$ cat src/rtl/mem_access_unit.sv
// MEM-stage access unit: wait-stated data memory plus the MEM/WB output register.
// Optional feature macro MEM_ALIGN_CHECK_EN: misaligned requests are flagged on align_err, not performed.
module mem_access_unit #(
    parameter int unsigned DATA_W      = 32,
    parameter int unsigned DEPTH       = 64,
    parameter int unsigned WAIT_STATES = 3,
    parameter int unsigned BASE_ADDR   = 1024,
    parameter int unsigned DEST_W      = 4
) (
    input  logic              clk,
    input  logic              rst,
    input  logic              freeze,
    input  logic              flush,
    input  logic              mem_w_en_in,
    input  logic              mem_r_en_in,
    input  logic              wb_en_in,
    input  logic [DATA_W-1:0] alu_result_in,
    input  logic [DATA_W-1:0] val_rm_in,
    input  logic [DATA_W-1:0] pc_in,
    input  logic [DEST_W-1:0] dest_in,
    output logic              wb_en,
    output logic              mem_r_en,
    output logic [DATA_W-1:0] alu_result,
    output logic [DATA_W-1:0] mem_read_value,
    output logic [DATA_W-1:0] pc,
    output logic [DEST_W-1:0] dest,
    output logic              mem_ready,
    output logic              align_err
);
    localparam int unsigned IDX_W    = $clog2(DEPTH);
    localparam int unsigned CNT_W    = 4;
    localparam int unsigned CNT_INIT = (WAIT_STATES == 0) ? 0 : WAIT_STATES - 1;

    typedef enum logic [1:0] {IDLE, BUSY, DONE} state_t;

    state_t           state, state_nxt;
    logic [CNT_W-1:0] cnt, cnt_nxt;

    logic [DATA_W-1:0] mem [DEPTH];
    logic [DATA_W-1:0] offset;
    logic [IDX_W-1:0]  idx;
    logic              req;
    logic              misalign;
    logic              go;
    logic              commit;

    // Word index wraps modulo DEPTH; addresses below BASE_ADDR wrap too.
    assign req    = mem_r_en_in | mem_w_en_in;
    assign offset = alu_result_in - DATA_W'(BASE_ADDR);
    assign idx    = IDX_W'(offset >> 2);

`ifdef MEM_ALIGN_CHECK_EN
    assign misalign = req && (alu_result_in[1:0] != 2'b00);
`else
    assign misalign = 1'b0;
`endif
    assign go = req && !misalign;

    always_ff @(posedge clk or negedge rst) begin
        if (!rst) begin
            state <= IDLE;
            cnt   <= '0;
        end else begin
            state <= state_nxt;
            cnt   <= cnt_nxt;
        end
    end

    // Access sequencing; commit marks the single edge where the access takes effect.
    always_comb begin
        state_nxt = state;
        cnt_nxt   = cnt;
        mem_ready = 1'b1;
        commit    = 1'b0;
        unique case (state)
            IDLE: begin
                if (go) begin
                    mem_ready = 1'b0;
                    if (WAIT_STATES == 0) begin
                        state_nxt = DONE;
                    end else begin
                        state_nxt = BUSY;
                        cnt_nxt   = CNT_W'(CNT_INIT);
                    end
                end
            end
            BUSY: begin
                mem_ready = 1'b0;
                if (cnt == '0) begin
                    state_nxt = DONE;
                end else begin
                    cnt_nxt = cnt - CNT_W'(1);
                end
            end
            DONE: begin
                if (!freeze) begin
                    state_nxt = IDLE;
                    commit    = 1'b1;
                end
            end
            default: state_nxt = IDLE;
        endcase
    end

    // Data array is intentionally not reset.
    always_ff @(posedge clk) begin
        if (commit && mem_w_en_in) begin
            mem[idx] <= val_rm_in;
        end
    end

    // Output register: flush beats freeze beats stall bubble.
    always_ff @(posedge clk or negedge rst) begin
        if (!rst) begin
            wb_en          <= 1'b0;
            mem_r_en       <= 1'b0;
            alu_result     <= '0;
            mem_read_value <= '0;
            pc             <= '0;
            dest           <= '0;
            align_err      <= 1'b0;
        end else if (flush) begin
            wb_en     <= 1'b0;
            mem_r_en  <= 1'b0;
            align_err <= 1'b0;
        end else if (!freeze) begin
            if (!mem_ready) begin
                wb_en    <= 1'b0;
                mem_r_en <= 1'b0;
            end else begin
                wb_en      <= wb_en_in && !misalign;
                mem_r_en   <= mem_r_en_in && !misalign;
                alu_result <= alu_result_in;
                pc         <= pc_in;
                dest       <= dest_in;
                align_err  <= misalign;
                if (commit && mem_r_en_in) begin
                    mem_read_value <= mem[idx];
                end
            end
        end
    end
endmodule

$ cat config.mk
export PLATFORM = asap7
export DESIGN_NAME = mem_access_unit
export DESIGN_NICKNAME = d
export VERILOG_FILES = /design/src/rtl/mem_access_unit.sv
export SDC_FILE = /design/constraint.sdc
export NUM_CORES = 2
export LEC_CHECK = 0
export BUFFER_PORTS_ARGS = -buffer_cell BUFx4_ASAP7_75t_R
export CORE_MARGIN = 0.5
export CORE_UTILIZATION = 58
export CORNER = WC
export DETAILED_ROUTE_END_ITERATION = 10
export GPL_ROUTABILITY_DRIVEN = 0
export PLACE_DENSITY = 0.83
export SYNTH_ARGS = -nofsm -noshare
export SYNTH_HDL_FRONTEND = slang
export SYNTH_SLANG_ARGS = --single-unit
$ cat constraint.sdc
# times in ps, capacitances in fF
create_clock -name clk -period 550 [get_ports clk]
set_input_delay 110 -clock clk [delete_from_list [all_inputs] [get_ports clk]]
set_output_delay 110 -clock clk [all_outputs]
set_load 5 [all_outputs]
==> impl_metrics.py <==
metrics = {
    "run_status": {
        "outcome": "completed",
    },
    "detailed_routing": {
        "wl_m4_um": 5440,
        "highest_layer": "M7",
        "dr_wl_m3_um": 16500,
        "drt-initial-drc-count": 3144,
        "wl_per_cell_um": 2.86,
        "drc_errors": 0,
        "postRouteWirelength_um": 34000,
        "via_count": 98900,
        "via_per_inst": 8.31,
        "dr.pass1.iters": 5,
        "ant_nets": 0,
        "drt-m2-wl_um": 11000,
    },
    "cts": {
        "clkTransAtPathRegs_ps": 25,
        "htreeDepth": 3,
        "clk_latency_ps": 157,
        "cts-buffers-inserted": 114,
        "cts_tree": "done",
        "cts_root_buf": "BUFx16f",
        "cts_buffer_depth": 3,
        "cts_sinks": 2156,
    },
    "pwr": {
        "power.total_mw": 8.84,
        "p_leak_nw": 19400,
        "powerDensity_mw_per_mm2": 5790,
        "ir_worst_vdd_mv": 3.42,
    },
    "layout": {
        "diodes": 0,
        "nFillCells": 11100,
        "syn2layout_area_growth_pct": 6.50,
        "post_route_cells_drive_above_1_share_pct": 21.1,
        "seqCellArea_um2": 638,
        "final_util_pct": 61.9,
        "mostFrequentLayoutCell": "AO21x1",
        "final_cell_mix": "AO21x1 (2063), DFFHQNx1 (2048), NOR2x1 (1988)",
        "final_nets": 11400,
        "multi_input_area_um2": 659,
    },
    "grt": {
        "grt-ovfl-total": 0,
        "grt_max_degree": 61,
        "grt_usage_pct": 15.4,
        "grt_pass1_vias": 88300,
        "grt_pass1_wl_um": 49900,
    },
    "setup_path": {
        "criticalPathCategory": "flip-flop to flip-flop",
        "crit_path_start_kind": "flip-flop",
        "cp_data_arrival_time_ps": 669,
        "worstPathMaxFanout": 16,
        "crit_path_end_kind": "flip-flop",
        "cp.required_ps": 682,
    },
    "logic_synthesis": {
        "synthAdderAreaFrac_pct": 0,
        "async_flop_share_pct": 5.01,
        "synth_cell_types": 38,
        "netlist_area_mm2": 0.00143,
        "synth-xor-area-share_pct": 0,
        "synth-compound-area-share_pct": 23.4,
        "ys.flop_type": "DFFHQNx1",
        "yosysSeqAreaShare_pct": 44.5,
        "ys_seq_elements": 2156,
        "synthesis.instances": 11200,
        "yosys.area_share.simple_pct": 22.6,
        "synth_comb_area_leader": "compound AO/OA/AOI/OAI gates",
        "avgSynthCellArea_um2": 0.128,
        "ys_warn_count": 1,
    },
    "die": {
        "dieWidth_um": 50.7,
        "rows": 184,
        "core_mm2": 0.00247,
        "start_util_pct": 58.1,
        "design.die.area_mm2": 0.00257,
        "ios": 211,
        "die_h_um": 50.7,
    },
    "sta": {
        "finalSetupViolCount": 0,
        "period_needed_ps": 537,
        "tightest_slew_ps": 314,
        "slew_headroom_pct": 1.91,
        "max_freq_mhz": 1860,
        "slew_violations": 0,
        "hold_viol_final": 0,
        "rsz0062_at_grt": "no",
        "period_share_pct": 97.6,
        "fin_skew_ps": 21.1,
    },
    "run": {
        "max-cap-violations": 0,
    },
    "place": {
        "port_buffers": 209,
        "place_hpwl_um": 23000,
    },
    "hold_path": {
        "worst_hold_path_type": "input pin to flip-flop",
    },
}
==> area by class of cell <==
type	instances	area share [%]
clock inverters	29	0.305
flip-flops and latches	2156	41.8
inverters	986	2.84
multi-input cells	6996	43.1
repair buffers	972	6.75
tie cells	109	0.312
well taps	461	0.880
clock buffers	186	4.02
==> layer usage <==
| metal | vias to the layer above | global-route usage, % |
|---|---|---|
| M1 | 36900 | - |
| M2 | 53600 | 36.3 |
| M3 | 7600 | 31.9 |
| M4 | 660 | 3.78 |
| M5 | 24 | 2.85 |
| M6 | 12 | 0.0146 |
| M7 | - | 0.352 |
==> power breakdown <==
part / total [mW] / internal (mW) / switching, mW
combinational: 1.32 / 0.649 / 0.656
sequential: 4.27 / 4.06 / 0.196
clock: 3.26 / 1.97 / 1.29
total: 8.84 / 6.68 / 2.14
==> sequential cells by signal, indices dropped and copies added, names as in the netlist <==
signal and count:
alu_result 32, mem 2048, pc 32, cnt 4
state 2, mem_r_en 1, dest 4, wb_en 1
mem_read_value 32
==> kinds of logic after synthesis <==
kind of cell           after synthesis
and+or+nand+nor                   3652
other                                2
AOI/OAI and AO/OA                 3344
DFF                               2156
buffers and inverters             2079
==> synth_stat cells, types with 58 or more instances <==
master,n,share of area (%)
BUFx3,249,1.5
OR4x1,161,1.1
DFFASRHQNx1,108,2.9
BUFx2,713,3.6
OA211x2,868,7.1
DFFHQNx1,2048,42
AO33x2,62,0.63
NOR2x1,1988,12
BUFx4f,58,0.47
OA21x2,162,1.2
NAND2x1,1248,7.6
AND3x1,109,0.66
AO221x1,95,0.97
OR3x1,68,0.41
INVx1,983,3.0
AO21x1,2063,13
==> through the flow <==
step | TNS [ps] | cells | hold slack [ps] | area [µm²] | worst slack [ps]
floorplan | 0 | 11300 | 74.4 | 1440 | 72.0
detailed placement | -5434 | 11600 | 77.0 | 1460 | -53.3
global route | 0 | 11900 | 15.8 | 1530 | 5.12
global placement | -4165 | 11600 | 76.1 | 1460 | -52.7
finish | 0 | 11900 | 29.0 | 1530 | 13.2
CTS | 0 | 11900 | 6.34 | 1530 | 8.75
==> path summary, 6_finish.rpt <==
check                                       from                       endpoint  slack [ps]  depth (start not counted)
setup / recovery            state[1]$_DFFE_PN0P_          mem[46][12]$_DFFE_PP_          13                          8
max in group asynchronous                    rst             pc[24]$_DFFE_PN0P_         353                          5
setup reg to reg            state[1]$_DFFE_PN0P_          mem[46][12]$_DFFE_PP_          13                          8
min in group asynchronous                    rst  mem_read_value[9]$_DFFE_PN0P_          37                          4
hold / removal                          pc_in[4]              pc[4]$_DFFE_PN0P_          29                          3
hold reg to reg            mem[56][31]$_DFFE_PP_          mem[56][31]$_DFFE_PP_          77                          1
==> critical path, stage by stage (launching register included) <==
cell	delay (ps)
DFFASRHQNx1	111
OR5x1	77
BUFx6f	40
NOR3x2	56
BUFx3	52
AND2x2	43
BUFx3	62
NOR2x1	29
AO21x1	36
==> repair_timing <==
item,CTS,global route
gates resized for setup,5,0
hold endpoints to repair,97,0
pin swaps,0,0
hold buffers,71,0
setup buffers,1,2
setup endpoints to repair,1,7
(Power assumes the default switching activity.)
